===== src/rtl/led_arb_pkg.sv =====
// Shared types and constants for the LED bank arbiter.
package led_arb_pkg;

    localparam int NUM_REQ = 3;

    // Requester indices into REQ / DATA_IN / GNT
    localparam int REQ_BTN = 0;
    localparam int REQ_ROT = 1;
    localparam int REQ_KEY = 2;

    typedef enum logic [1:0] {
        IDLE  = 2'd0,
        GRANT = 2'd1,
        HOLD  = 2'd2
    } arb_state_t;

    // Index to one-hot requester mask
    function automatic logic [NUM_REQ-1:0] idx_to_onehot(input logic [1:0] idx);
        logic [NUM_REQ-1:0] oh;
        oh = '0;
        for (int i = 0; i < NUM_REQ; i++) begin
            if (idx == 2'(i)) begin
                oh[i] = 1'b1;
            end
        end
        return oh;
    endfunction

endpackage


===== src/rtl/rr_pick.sv =====
// Combinational round-robin picker: searches REQ (minus EXCL) starting
// one past LAST, wrapping modulo NUM_REQ; the first set bit wins.
module rr_pick
    import led_arb_pkg::*;
(
    input  logic [NUM_REQ-1:0] REQ,
    input  logic [1:0]         LAST,
    input  logic [NUM_REQ-1:0] EXCL,
    output logic               VALID,
    output logic [1:0]         IDX,
    output logic [NUM_REQ-1:0] ONEHOT
);

    logic [NUM_REQ-1:0] cand;
    logic [1:0]         pos [NUM_REQ];

    assign cand = REQ & ~EXCL;

    // pos[k] is the requester examined at search step k
    for (genvar gi = 0; gi < NUM_REQ; gi++) begin : g_order
        assign pos[gi] = 2'((int'(LAST) + 1 + gi) % NUM_REQ);
    end

    // Walk the search order backwards so the earliest candidate is written last
    always_comb begin
        VALID = 1'b0;
        IDX   = 2'd0;
        for (int k = NUM_REQ - 1; k >= 0; k--) begin
            if (cand[pos[k]]) begin
                VALID = 1'b1;
                IDX   = pos[k];
            end
        end
    end

    assign ONEHOT = VALID ? idx_to_onehot(IDX) : '0;

endmodule


===== src/rtl/led_arbiter.sv =====
// Round-robin owner of the 8-bit LED bank with a post-release hold window
// and an optional grant time limit while other requesters are waiting.
module led_arbiter
    import led_arb_pkg::*;
#(
    parameter int HOLD_CYCLES = 25000000,
    parameter int MAX_GRANT   = 0
) (
    input  logic        CLK,
    input  logic        RESET_N,
    input  logic [2:0]  REQ,
    input  logic [23:0] DATA_IN,
    output logic [2:0]  GNT,
    output logic [7:0]  LED,
    output logic        BUSY
);

    localparam int CNT_SPAN = (HOLD_CYCLES > MAX_GRANT) ? HOLD_CYCLES : MAX_GRANT;
    localparam int CNT_W    = $clog2(CNT_SPAN) + 1;

    localparam logic [CNT_W-1:0] HOLD_LAST  = CNT_W'(HOLD_CYCLES - 1);
    localparam logic [CNT_W-1:0] GRANT_LAST = (MAX_GRANT > 0) ? CNT_W'(MAX_GRANT - 1) : '0;
    localparam logic [CNT_W-1:0] CNT_SAT    = '1;
    localparam logic [CNT_W-1:0] CNT_ONE    = CNT_W'(1);

    arb_state_t          state_reg;
    logic [NUM_REQ-1:0]  gnt_reg;
    logic [7:0]          led_reg;
    logic [CNT_W-1:0]    cnt_reg;
    logic [1:0]          last_reg;
    logic [1:0]          owner_reg;

    logic [7:0]          slice [NUM_REQ];
    logic                owner_req;
    logic                force_rot;
    logic                pick_valid;
    logic [1:0]          pick_idx;
    logic [NUM_REQ-1:0]  pick_onehot;

    // Split the packed pattern bus into one byte per requester
    for (genvar gi = 0; gi < NUM_REQ; gi++) begin : g_slice
        assign slice[gi] = DATA_IN[gi*8 +: 8];
    end

    assign owner_req = |(REQ & gnt_reg);

    // Excluding the current owner is harmless outside forced rotation: in IDLE
    // nobody is granted, and at HOLD expiry the owner's REQ is already low.
    rr_pick u_pick (
        .REQ    (REQ),
        .LAST   (last_reg),
        .EXCL   (gnt_reg),
        .VALID  (pick_valid),
        .IDX    (pick_idx),
        .ONEHOT (pick_onehot)
    );

    assign force_rot = (MAX_GRANT > 0) && (cnt_reg == GRANT_LAST) && owner_req && pick_valid;

    // Arbitration FSM with registered GNT/LED and shared grant/hold counter
    always_ff @(posedge CLK or negedge RESET_N) begin
        if (!RESET_N) begin
            state_reg <= IDLE;
            gnt_reg   <= '0;
            led_reg   <= 8'h00;
            cnt_reg   <= '0;
            last_reg  <= 2'(REQ_KEY);
            owner_reg <= 2'd0;
        end else begin
            case (state_reg)
                IDLE: begin
                    if (pick_valid) begin
                        state_reg <= GRANT;
                        gnt_reg   <= pick_onehot;
                        led_reg   <= slice[pick_idx];
                        cnt_reg   <= '0;
                        last_reg  <= pick_idx;
                        owner_reg <= pick_idx;
                    end
                end
                GRANT: begin
                    if (!owner_req) begin
                        state_reg <= HOLD;
                        cnt_reg   <= '0;
                    end else if (force_rot) begin
                        gnt_reg   <= pick_onehot;
                        led_reg   <= slice[pick_idx];
                        cnt_reg   <= '0;
                        last_reg  <= pick_idx;
                        owner_reg <= pick_idx;
                    end else begin
                        led_reg <= slice[owner_reg];
                        if (cnt_reg != CNT_SAT) begin
                            cnt_reg <= cnt_reg + CNT_ONE;
                        end
                    end
                end
                HOLD: begin
                    if (owner_req) begin
                        state_reg <= GRANT;
                        cnt_reg   <= '0;
                        led_reg   <= slice[owner_reg];
                    end else if (cnt_reg == HOLD_LAST) begin
                        cnt_reg <= '0;
                        if (pick_valid) begin
                            state_reg <= GRANT;
                            gnt_reg   <= pick_onehot;
                            led_reg   <= slice[pick_idx];
                            last_reg  <= pick_idx;
                            owner_reg <= pick_idx;
                        end else begin
                            state_reg <= IDLE;
                            gnt_reg   <= '0;
                        end
                    end else begin
                        cnt_reg <= cnt_reg + CNT_ONE;
                    end
                end
                default: begin
                    state_reg <= IDLE;
                    gnt_reg   <= '0;
                    cnt_reg   <= '0;
                end
            endcase
        end
    end

    assign GNT  = gnt_reg;
    assign LED  = led_reg;
    assign BUSY = (state_reg != IDLE);

endmodule


===== config.mk =====
export PLATFORM = asap7
export DESIGN_NAME = led_arbiter
export DESIGN_NICKNAME = d
export VERILOG_FILES = /design/src/rtl/led_arb_pkg.sv /design/src/rtl/rr_pick.sv /design/src/rtl/led_arbiter.sv
export SDC_FILE = /design/constraint.sdc
export NUM_CORES = 1
export LEC_CHECK = 0
export BUFFER_PORTS_ARGS = -buffer_cell BUFx2_ASAP7_75t_R
export CORE_AREA = 2 2 12 12.2
export CORNER = BC
export CTS_CLUSTER_SIZE = 14
export DETAILED_ROUTE_END_ITERATION = 10
export DIE_AREA = 0 0 14 14.2
export PLACE_DENSITY = 0.66
export SYNTH_ARGS = -nofsm -noshare
export SYNTH_HDL_FRONTEND = slang
export SYNTH_SLANG_ARGS = --single-unit

===== constraint.sdc =====
# times in ps, capacitances in fF
create_clock -name CLK -period 330 [get_ports CLK]
set_input_delay 33 -clock CLK [delete_from_list [all_inputs] [get_ports CLK]]
set_output_delay 33 -clock CLK [all_outputs]
set_load 2 [all_outputs]

# == Word level (Yosys, flattened, before mapping) ==
# Cells that the tools add are included.
# word_totals
regBits,43
ram_bits,0
elab_cells,99
out_inout_bits,12
mem_bits_ro,0
memories,0
latch_bits,0
in_bits,29
# op_classes
multipliers,0
reduce_logical,11
n_eq_ne,13
n_addsub,4
magnitude_cmp,5
shift,0
n_bitwise,6
n_div,3
n_mux,51
# op_table
op,count
26-bit two-way mux,5
"32-bit by 3-bit modulo with 32-bit output, second input constant",3
26-bit case mux with 3 select lines,1
8-bit two-way mux,8
"32-bit by 2-bit adder with 32-bit output, second input constant",1
"32-bit by 3-bit adder with 32-bit output, second input constant",1
8-bit binary-select mux with 2-bit select,2
"26-bit by 1-bit adder with 26-bit output, second input constant",1
"26-bit by 25-bit equality test with 1-bit output, second input constant",1
2-bit two-way mux,13
"26-bit != test, second input constant",1
8-bit case mux with 3 select lines,1
3-bit two-way mux,4
1-bit two-way mux,10
"2-bit by 3-bit < comparator with 1-bit output, second input constant",3
3-bit case mux with 3 select lines,1
3-bit AND reduction,3
"2-bit != test, second input constant",4
2-bit case mux with 2 select lines,2
3-bit AND,2
1-bit binary-select mux with 2-bit select,3
"3-bit greater-or-equal comparator, second input constant",2
"3-bit != test, second input constant",2
2-bit inverter with 3-bit output,2
13 further kinds,17

# == Depth between registers and ports, before layout ==
# Gate-level depths: netlist (run 1).
# logic_depth
depth_word,16
mapped_depth,9
mapped_depth_nobuf,6

# == Modules after synthesis ==
# Synthesis (run 1) repeated with hierarchy kept, for this count alone.
# unflattened
hier_cells,340
hier_area_um2,42.661
# by_module_without_submodules
module,seq_area_each_um2,cells_each,area_each_um2,n_inst
led_arbiter,15.921,319,40.839,1
rr_pick,0.000,21,1.822,1

# == Least setup slack after synthesis (run 1) ==
# OpenSTA, ideal clock, no wires.
# synth_path
kind,reg-to-reg
from,reg cnt_reg[3]
to,reg cnt_reg[23]
stages_incl_launch_ff,8
path_buffers,1
arrival_ps,234.6
setup_ps,15.4
setup_slack_ps,80.0
t_required_ps,314.6
path_cell_list,DFFASRHQNx1 OR5x2 OR4x1 BUFx6f OR3x2 OR3x1 OR3x1 AOI22x1
# synth_via
elab_chain_cells,4
# synth_lines
item,line,rtl
start: declaration,led_arbiter.sv:29,logic [CNT_W-1:0] cnt_reg;
start signal: assignment,led_arbiter.sv:94,cnt_reg <= cnt_reg + CNT_ONE;
start signal: assignment,led_arbiter.sv:116,cnt_reg <= cnt_reg + CNT_ONE;
26-bit by 1-bit adder with 26-bit output / 26-bit by 25-bit equality test with 1-bit output (equally long branches),"led_arbiter.sv:94, led_arbiter.sv:116, led_arbiter.sv:103",
"26-bit two-way mux, on equally long branches","led_arbiter.sv:103, led_arbiter.sv:93",
"26-bit two-way mux, on equally long branches","led_arbiter.sv:99, led_arbiter.sv:82",
26-bit case mux with 3 select lines,led_arbiter.sv:70,case (state_reg)
# Parallel ways exist; a longest one is shown, timed or not. The select of a mux whose other input is x is not followed.
# A chain may end at the register's enable or synchronous reset.

# == Worst setup path in the final report (run 1) ==
# layout_path
from,reg cnt_reg[3]
to,reg cnt_reg[12]
# Same word-level chain as after synthesis.

==> results of run 1 <==
[cells in the mapped netlist, types with 2 or more instances]
cell type,number,share of area
AO21x1,49,0.097
INVx1,44,0.044
DFFASRHQNx1,42,0.36
NOR2x1,17,0.034
AND2x2,15,0.030
AND3x1,15,0.030
OR2x2,15,0.030
OR3x1,15,0.030
OA21x2,13,0.030
AO221x1,12,0.040
NAND2x1,12,0.024
AO22x1,9,0.027
AOI21x1,8,0.021
AND4x1,7,0.016
OA211x2,7,0.019
OR4x1,7,0.016
AO32x1,6,0.016
BUFx2,6,0.0099
OAI21x1,5,0.013
OAI22x1,5,0.017
OR5x1,5,0.013
BUFx3,3,0.0060
BUFx6f,3,0.0099
AO31x2,2,0.011
AOI211x1,2,0.0079
NAND3x1,2,0.0073
OA222x2,2,0.0079
[worst register-to-register path, stage delays in order (launching register included)]
cell	delay, ps
DFFASRHQNx1	54
OR5x2	51
OR4x1	53
NOR3x1	26
AO21x1	16
BUFx3	26
AO21x1	33
AO32x1	18
[worst max-delay path by stage]
| stage | from | to | slack, ps | cells after the start |
|---|---|---|---|---|
| 3_3_place_gp | cnt_reg[3] | cnt_reg[21] | 49 | 7 |
| 2_1_floorplan | cnt_reg[3] | cnt_reg[23] | 80 | 7 |
| 5_1_grt | cnt_reg[3] | cnt_reg[12] | 34 | 7 |
| 6_report | cnt_reg[3] | cnt_reg[12] | 41 | 7 |
| 4_1_cts | cnt_reg[3] | cnt_reg[14] | 42 | 6 |
| 3_5_place_dp | cnt_reg[3] | cnt_reg[21] | 46 | 7 |
[layer usage]
layer / share of wire / vias to the layer above / global-route usage
M7: 0 / - / 0
M6: 0 / 0 / 0
M5: 0.050 / 0 / 0.0249
M4: 0.084 / 38 / 0.0171
M3: 0.47 / 183 / 0.115
M2: 0.40 / 1939 / 0.138
M1: - / 1347 / -
[logic make-up after synthesis]
kind of cell    share of synthesized area
compound gates                      0.318
simple gates                        0.241
buf+inv                            0.0781
flops                               0.362
other cells                      0.000993
[power by group]
| part | internal, uW | switching, uW | leakage, uW |
|---|---|---|---|
| logic | 12.1 | 15.8 | 0.0228 |
| clock network | 47.7 | 66.7 | 0.000571 |
| registers | 121 | 0 | 0.00457 |
| total | 181 | 82.5 | 0.0280 |
[layout make-up]
| class | instances | area (sq um) | share of cell area |
|---|---|---|---|
| sequential | 42 | 15.9 | 0.315 |
| timing repair buffer | 44 | 3.27 | 0.0647 |
| clock inverter | 1 | 0.102 | 0.00202 |
| inverter | 44 | 1.92 | 0.0381 |
| clock buffer | 7 | 0.671 | 0.0133 |
| tie | 42 | 1.84 | 0.0364 |
| tap | 74 | 2.16 | 0.0427 |
| multi-input combinational | 237 | 24.6 | 0.488 |
[cell usage in the layout (no fill, tap or decap), drive strengths merged]
master     instances
OAI21              5
AOI211             2
NAND3              2
OA222              2
AO222              1
OA21              13
AND2              15
OR5                6
OA211              7
AND5               1
AND4               7
BUF               51
NOR3               1
AOI21              8
AND3              15
OR2               15
OAI22              5
TIEHI             42
AO32               6
NAND2             12
AO221             12
AO22               9
AOI22              1
NOR2              17
AO21              49
AO31               2
OR3               16
DFFASRHQN         42
AOI221             1
OR4                7
INV               45
[stage by stage]
stage / util / area [sq um] / worst slack, ps / instances / hold WS [ps]
final: 0.509 / 50.5 / 40.8 / 491 / 6.31
after global routing: 0.509 / 50.5 / 33.8 / 491 / 5.83
after CTS: 0.509 / 50.5 / 42.5 / 491 / 5.19
after detailed placement: 0.501 / 49.7 / 46.3 / 483 / 42.1
after global placement: 0.501 / 49.7 / 49.4 / 483 / 41.9
after floorplan: - / 45.8 / 80.0 / 379 / 7.21
==> results.md, run 1 <==
* Status: finished, final reports clean
* DR WL/cell at 1.99 um
* WP data arrival at 318 ps
* Nets at ~450
* Initial Util at 0.444
* Die extent in y at 14.2 um
* Antenna diode count at 0
* Slowest CP cell: DFFASRHQNx1
* Worst r2r dst: cnt_reg[12]
* Antenna Violating Nets Remaining at 0
* Tcrit/Tclk final at 0.877
* Post-synthesis cell area at approximately 44 sq um
* Fin crit period at just under 300 ps
* Max reg flops at 26
* Bufs on Longest Clock Path at 2
* Core area at 99.3 sq um
* Resized cells post-CTS at 0
* Via Count at 3507
* WP data required at 359 ps
* Worst-path fanout max at 27
* # IOs at 41
* Maximum capacitance violations at 0
* Initial DRC count at between 100 and 150
* RSZ-0062 raised after global routing: false
* Peak Freq at ~3.5 GHz
* Root buf cell: BUFx2
* Depth of the CTS H-tree at 2
* Clock Sinks at 42
* Worst-path cell chain: OR5x2 > OR4x1 > NOR3x1 > AO21x1 > BUFx3 > AO21x1 > AO32x1
* Reg2Reg Depth at 7
* Final setup viols at 0
* Crit path kind: register to register
* Drt total wl at 976 um
* Synth Flop Type: DFFASRHQNx1
* FF+latch count, synth at 42
* WL M4 at 82 um
* Row cnt at 37
* Syn Inst Count at 338
* DR DRC count at 0
* Layout fillers at between 500 and 600
* Crit. End Element: register
* Drt pass-1 iters at 4
* Cell variety after synth at 37
* Via-per-instance ratio at between 7 and 8
* Clock Latency Late Sink at about 42 ps
* Worst rel slew slack at 0.676
* Syn-to-layout area delta at 14.7%
* First-pass GRT wire length at 1560 um
* Crit start category: register
* Final hold vios at 0
* Number of global-route vias before repair at 3225
* Clock transition at path regs at 30 ps
* Maximum vdd drop at 1.86 mV
* Slew at the pin closest to its max-slew limit at 104 ps
* # Post-CTS Setup Buffers at 0
* Syn_area_per_cell at 0.130 sq um
* Async set-reset flop share out of synthesis at 1.00
* Overall global routing resource usage at 0.0603
* Die width at approximately 14 um
* PortBufs at 40
* Total CTS buffers at 5
* DR WL M3 at about 460 um
* Hpwl dp at 728 um
* Total global routing overflow at 0
* CP bufs+invs at 1
* Leak at ~0.028 uW
* Worst r2r src: cnt_reg[3]
* Die ar. at 199 sq um
* Layout cell share with drive strength beyond 1 at 0.261
* Most used cell, CP: AO21x1
* Pins Over Slew Limit at 0
* Reg2Reg Setup Slack at 41 ps
* Seq/Total Area, Yosys at 0.362
* Pwr/cell area at about 5200 mW/mm^2
* Warnings from Yosys at 1
* CTS tree: built
* Total power draw at 263 uW
* Crit path largest cell delay at 54 ps
* RD Place Congestion at 0.577
* M2 WL at 388 um
* Largest net degree at the start of global routing at 37
* Hold buffer count at CTS at 0
* Setup TNS at 0 ps
* Clock skew at 4.24 ps
* Kind of cell adding the most delay to the critical path: simple AND/OR/NAND/NOR gates
* Hold WC Path Type: input port to async pin
Note: power is estimated with default switching activity, not from simulation.
==> inputs of run 2 (changes only) <==
RECOVER_POWER = 50   (was default)
==> run 2 against run 1 <==
- clock skew did not move
- combinational power hardly changed
- die area did not move
- sequential power hardly changed
- largest cell class unchanged
==> results.md, run 2 (same netlist as run 1, synthesis figures left out) <==
* Drt pass-1 iters at 4
* Tcrit/Tclk final at 0.877
* Sequential group share of total power at 0.459
* Via-per-instance ratio at 7.14
* CTS tree: built
* Resized cells post-CTS at 0
* Depth of the CTS H-tree at 2
* Crit start category: register
* Most frequent cells in the layout: 49 x AO21x1, 47 x BUFx2, 44 x INVx1, 42 x DFFASRHQNx1, 42 x TIEHIx1
* Placed instance count at 483
* WP data arrival at approximately 320 ps
* Pwr/cell area at approximately 5200 mW/mm^2
* # Post-CTS Setup Buffers at 0
* Antenna diode count at 0
* Initial Util at 0.444
* Commonest non-fill, non-tap cell in the layout: AO21x1
* Clock transition at path regs at between 30 and 40 ps
* Clock skew at 4.24 ps
* Total global routing overflow at 0
* Crit path kind: register to register
* Kind of cell adding the most delay to the critical path: simple AND/OR/NAND/NOR gates
* Hold WC Path Type: input port to async pin
* Status: finished, final reports clean
* Layout cell share with drive strength beyond 1 at 0.261
* Root buf cell: BUFx2
* Worst-path fanout max at 27
* Slew at the pin closest to its max-slew limit at 103 ps
* Slowest CP cell: DFFASRHQNx1
* Switching power share of the total at 0.314
* Initial DRC count at 147
* Final hold vios at 0
* Final setup viols at 0
* Hold slack at 6.21 ps
* DR DRC count at 0
* # IOs at 41
* Setup TNS at 0 ps
* Maximum capacitance violations at 0
* Max reg flops at 26
* Largest net degree at the start of global routing at 37
* PortBufs at 40
* Crit. End Element: register
* CP bufs+invs at 1
* Peak Freq at 3.46 GHz
* Crit path largest cell delay at 54 ps
* Post-Layout Cell Count at 491
* Drt total wl at 977 um
* Core area at a little under 100 sq um
* Number of global-route vias before repair at 3225
* Die extent in y at 14.2 um
* RD Place Congestion at 0.577
* Syn-to-layout area delta at 14.7%
* Leak at 0.0280 uW
* Antenna Violating Nets Remaining at 0
* Row cnt at 37
* Nets at 445
* Via Count at 3507
* Bufs on Longest Clock Path at 2
* Clock power frac at 0.435
* Most used cell, CP: AO21x1
* DR WL/cell at between 1.5 and 2 um
* Die ar. at 199 sq um
* Pins Over Slew Limit at 0
* First-pass GRT wire length at 1560 um
* Total CTS buffers at 5
* Worst rel slew slack at 0.677
* Logic pwr share at 0.106
* Worst-path cell chain: OR5x2 > OR4x1 > NOR3x1 > AO21x1 > BUFx3 > AO21x1 > AO32x1
* Hpwl dp at between 700 and 800 um
* Hold buffer count at CTS at 0
* RSZ-0062 raised after global routing: false
* Die width at roughly 14 um
* Sw Pwr at roughly 83 uW
* Fin crit period at 289 ps
* Maximum vdd drop at roughly 1.9 mV
* Overall global routing resource usage at 0.0603
* WP data required at 359 ps
* Clock Sinks at 42
* Clock Latency Late Sink at 42 ps
* Cell Int Power at between 150 and 200 uW
[run 2: path summary, 6_finish.rpt]
| check | startpoint | end | slack [ps] | depth (start not counted) |
|---|---|---|---|---|
| max | cnt_reg[3] | cnt_reg[12] | 41 | 7 |
| min | RESET_N | cnt_reg[5] | 6 | 1 |
| max reg2reg | cnt_reg[3] | cnt_reg[12] | 41 | 7 |
| min reg2reg | cnt_reg[24] | cnt_reg[24] | 42 | 1 |
| max in group asynchronous | RESET_N | owner_reg[1] | 256 | 2 |
| min in group CLK | DATA_IN[23] | LED[7] | 18 | 3 |
[run 2: worst reg2reg max path, delay by kind of cell, from the launching register on]
kind,cells,stage delay [ps]
AND/OR/NAND/NOR,3,130
AO/OA/AOI/OAI,3,67
flip-flops,1,54
buffers and inverters,1,26
[run 2: layout make-up]
type,instances,area [sq um]
Sequential cell,42,15.9
Clock inverter,1,0.102
Fill cell,522,48.8
Tap cell,74,2.16
Tie cell,42,1.84
Inverter,44,1.92
Clock buffer,7,0.671
Timing Repair Buffer,44,3.25
Multi-Input combinational cell,237,24.6
[run 2: power groups by stage]
stage                     Clock (uW)  Combinational, uW  Sequential [uW]
after detailed placement           0               27.8              125
after floorplan                    0               13.2              125
after global routing             123               29.5              121
after global placement             0               27.7              125
final                            114               27.8              121
after CTS                        117               27.8              121
[run 2: layer usage]
metal,track usage,part of all wire,vias to the layer above,wire [um]
M1,-,-,1347,-
M2,0.138,0.40,1939,388
M3,0.115,0.47,183,456
M4,0.0171,0.084,38,82
M5,0.0249,0.050,0,49
M6,0,0,0,0
M7,0,0,-,0
[run 2: through the flow]
step,power [uW],util,setup WS [ps],cell area (sq um)
floorplan,138,-,80.0,45.8
global placement,153,0.501,49.4,49.7
detailed placement,153,0.501,46.3,49.7
CTS,265,0.509,42.5,50.5
global route,273,0.509,33.8,50.5
finish,263,0.509,40.8,50.5
==> inputs of run 3 (changes only) <==
PLACE_DENSITY = 0.65   (was 0.66)
TNS_END_PERCENT = 10   (was default)
==> run 3 against run 2 <==
- via count is 0.77% higher
- setup slack better by 0.91 ps
- fmax is 0.31% higher
- clock skew is 0.76 ps lower
- combinational power is 1% lower
- flip-flop and latch count stayed put
- register-to-register slack hardly changed
- design area is 0.64% lower
- hold slack better by 9.6 ps
- critical path depth is 1 lower
- sequential power hardly changed
- utilization is 0.32 points lower
- critical path type unchanged
- critical endpoint is now cnt_reg[25]
==> results.md, run 3 (same netlist as run 1, synthesis figures left out) <==
* Commonest non-fill, non-tap cell in the layout: AO21x1
* Max reg flops at 26
* Setup ws final at 41.7 ps
* Clock skew at 3.48 ps
* RSZ-0062 raised after global routing: false
* Initial Util at 0.444
* Slowest CP cell: DFFASRHQNx1
* Clock Latency Late Sink at 40 ps
* Tcrit/Tclk final at 0.874
* Drt total wl at 962 um
* Hold slack at roughly 16 ps
* Reg2Reg Setup Slack at 42 ps
* Depth of the CTS H-tree at 2
* Total global routing overflow at 0
* Worst r2r src: cnt_reg[3]
* Pins Over Slew Limit at 0
* Bufs on Longest Clock Path at 2
* Syn-to-layout area delta at 13.9%
* WP data required at 366 ps
* Slew at the pin closest to its max-slew limit at between 100 and 150 ps
* Drt pass-1 iters at 4
* # Post-CTS Setup Buffers at 0
* Post-layout util at 0.505
* Worst-path cell chain: OR5x2 > OR2x2 > OR5x1 > AO31x2 > NAND2x1 > OAI22x1
* Crit start category: register
* Crit path largest cell delay at 53 ps
* Final hold vios at 0
* Crit path to: cnt_reg[25]
* First-pass GRT wire length at 1540 um
* Via-per-instance ratio at 7.24
* Die extent in y at 14.2 um
* Core area at between 90 and 100 sq um
* Crit path kind: register to register
* Hold WC Path Type: input port to async pin
* Clock transition at path regs at 28 ps
* Initial DRC count at 98
* WP data arrival at roughly 320 ps
* Total CTS buffers at 5
* Number of global-route vias before repair at 3130
* Status: finished, final reports clean
* Resized cells post-CTS at 0
* Largest net degree at the start of global routing at between 40 and 50
* Hpwl dp at 716 um
* Root buf cell: BUFx2
* DR WL/cell at 1.97 um
* Peak Freq at ~3.5 GHz
* Clock Sinks at between 40 and 50
* Pwr/cell area at ~4900 mW/mm^2
* Nets at 443
* Most frequent cells in the layout: 49 x AO21x1, 45 x BUFx2, 44 x INVx1, 42 x DFFASRHQNx1, 42 x TIEHIx1
* Final setup viols at 0
* RD Place Congestion at 0.552
* Layout cell share with drive strength beyond 1 at 0.256
* Overall global routing resource usage at 0.0591
* Die ar. at approximately 200 sq um
* Worst r2r dst: cnt_reg[25]
* Worst-path fanout max at 39
* Crit. End Element: register
* Post-Place Setup Slack at 43.8 ps
* DR DRC count at 0
* # IOs at 41
* Reg2Reg Depth at 6
* Fin crit period at between 200 and 300 ps
* Total power draw at 248 uW
* Antenna Violating Nets Remaining at 0
* Setup TNS at 0 ps
* Leak at 0.0277 uW
* Maximum capacitance violations at 0
* Maximum vdd drop at 1.88 mV
* Worst rel slew slack at 0.551
* PortBufs at 40
* CTS tree: built
* Via Count at 3534
* Antenna diode count at 0
* Hold buffer count at CTS at 0
* Die width at 14 um
* Row cnt at 37
* Crit path from: cnt_reg[3]
run 3: area by class of cell:
class | count | area (sq um)
Fill cell | 553 | 49.1
Multi-Input combinational cell | 237 | 24.6
Sequential cell | 42 | 15.9
Timing Repair Buffer | 42 | 3.09
Tap cell | 74 | 2.16
Inverter | 44 | 1.92
Tie cell | 42 | 1.84
Clock buffer | 6 | 0.539
Clock inverter | 1 | 0.0729
run 3: metal layers:
metal | routed length (um) | GRT usage | up-vias | part of all wire
M2 | 382 | 0.138 | 1957 | 0.40
M4 | 82 | 0.0143 | 33 | 0.085
M1 | - | - | 1342 | -
M6 | 0 | 0 | 0 | 0
M7 | 0 | 0 | - | 0
M5 | 37 | 0.0196 | 0 | 0.038
M3 | 460 | 0.116 | 202 | 0.48
run 3: worst min-delay path by stage:
stage,to
after global placement,cnt_reg[24]
after global routing,LED[7]
after floorplan,last_reg[1]
after CTS,LED[5]
final,cnt_reg[5]
after detailed placement,cnt_reg[23]
run 3: metrics by stage:
step	area (sq um)	std cells
floorplan	45.8	379
global placement	49.6	481
detailed placement	49.6	481
CTS	50.2	488
global route	50.2	488
finish	50.2	488
run 3: critical path: cells and delay by family (launching register included):
family          cells  cell delay [ps]
simple gates        4              161
flops               1               53
compound gates      2               65
run 3: report_power, final:
part	internal [uW]	total [uW]	switching, uW
registers	121	121	0
logic	11.8	27.4	15.7
clock network	36.0	99.3	63.4
total	169	248	79.0
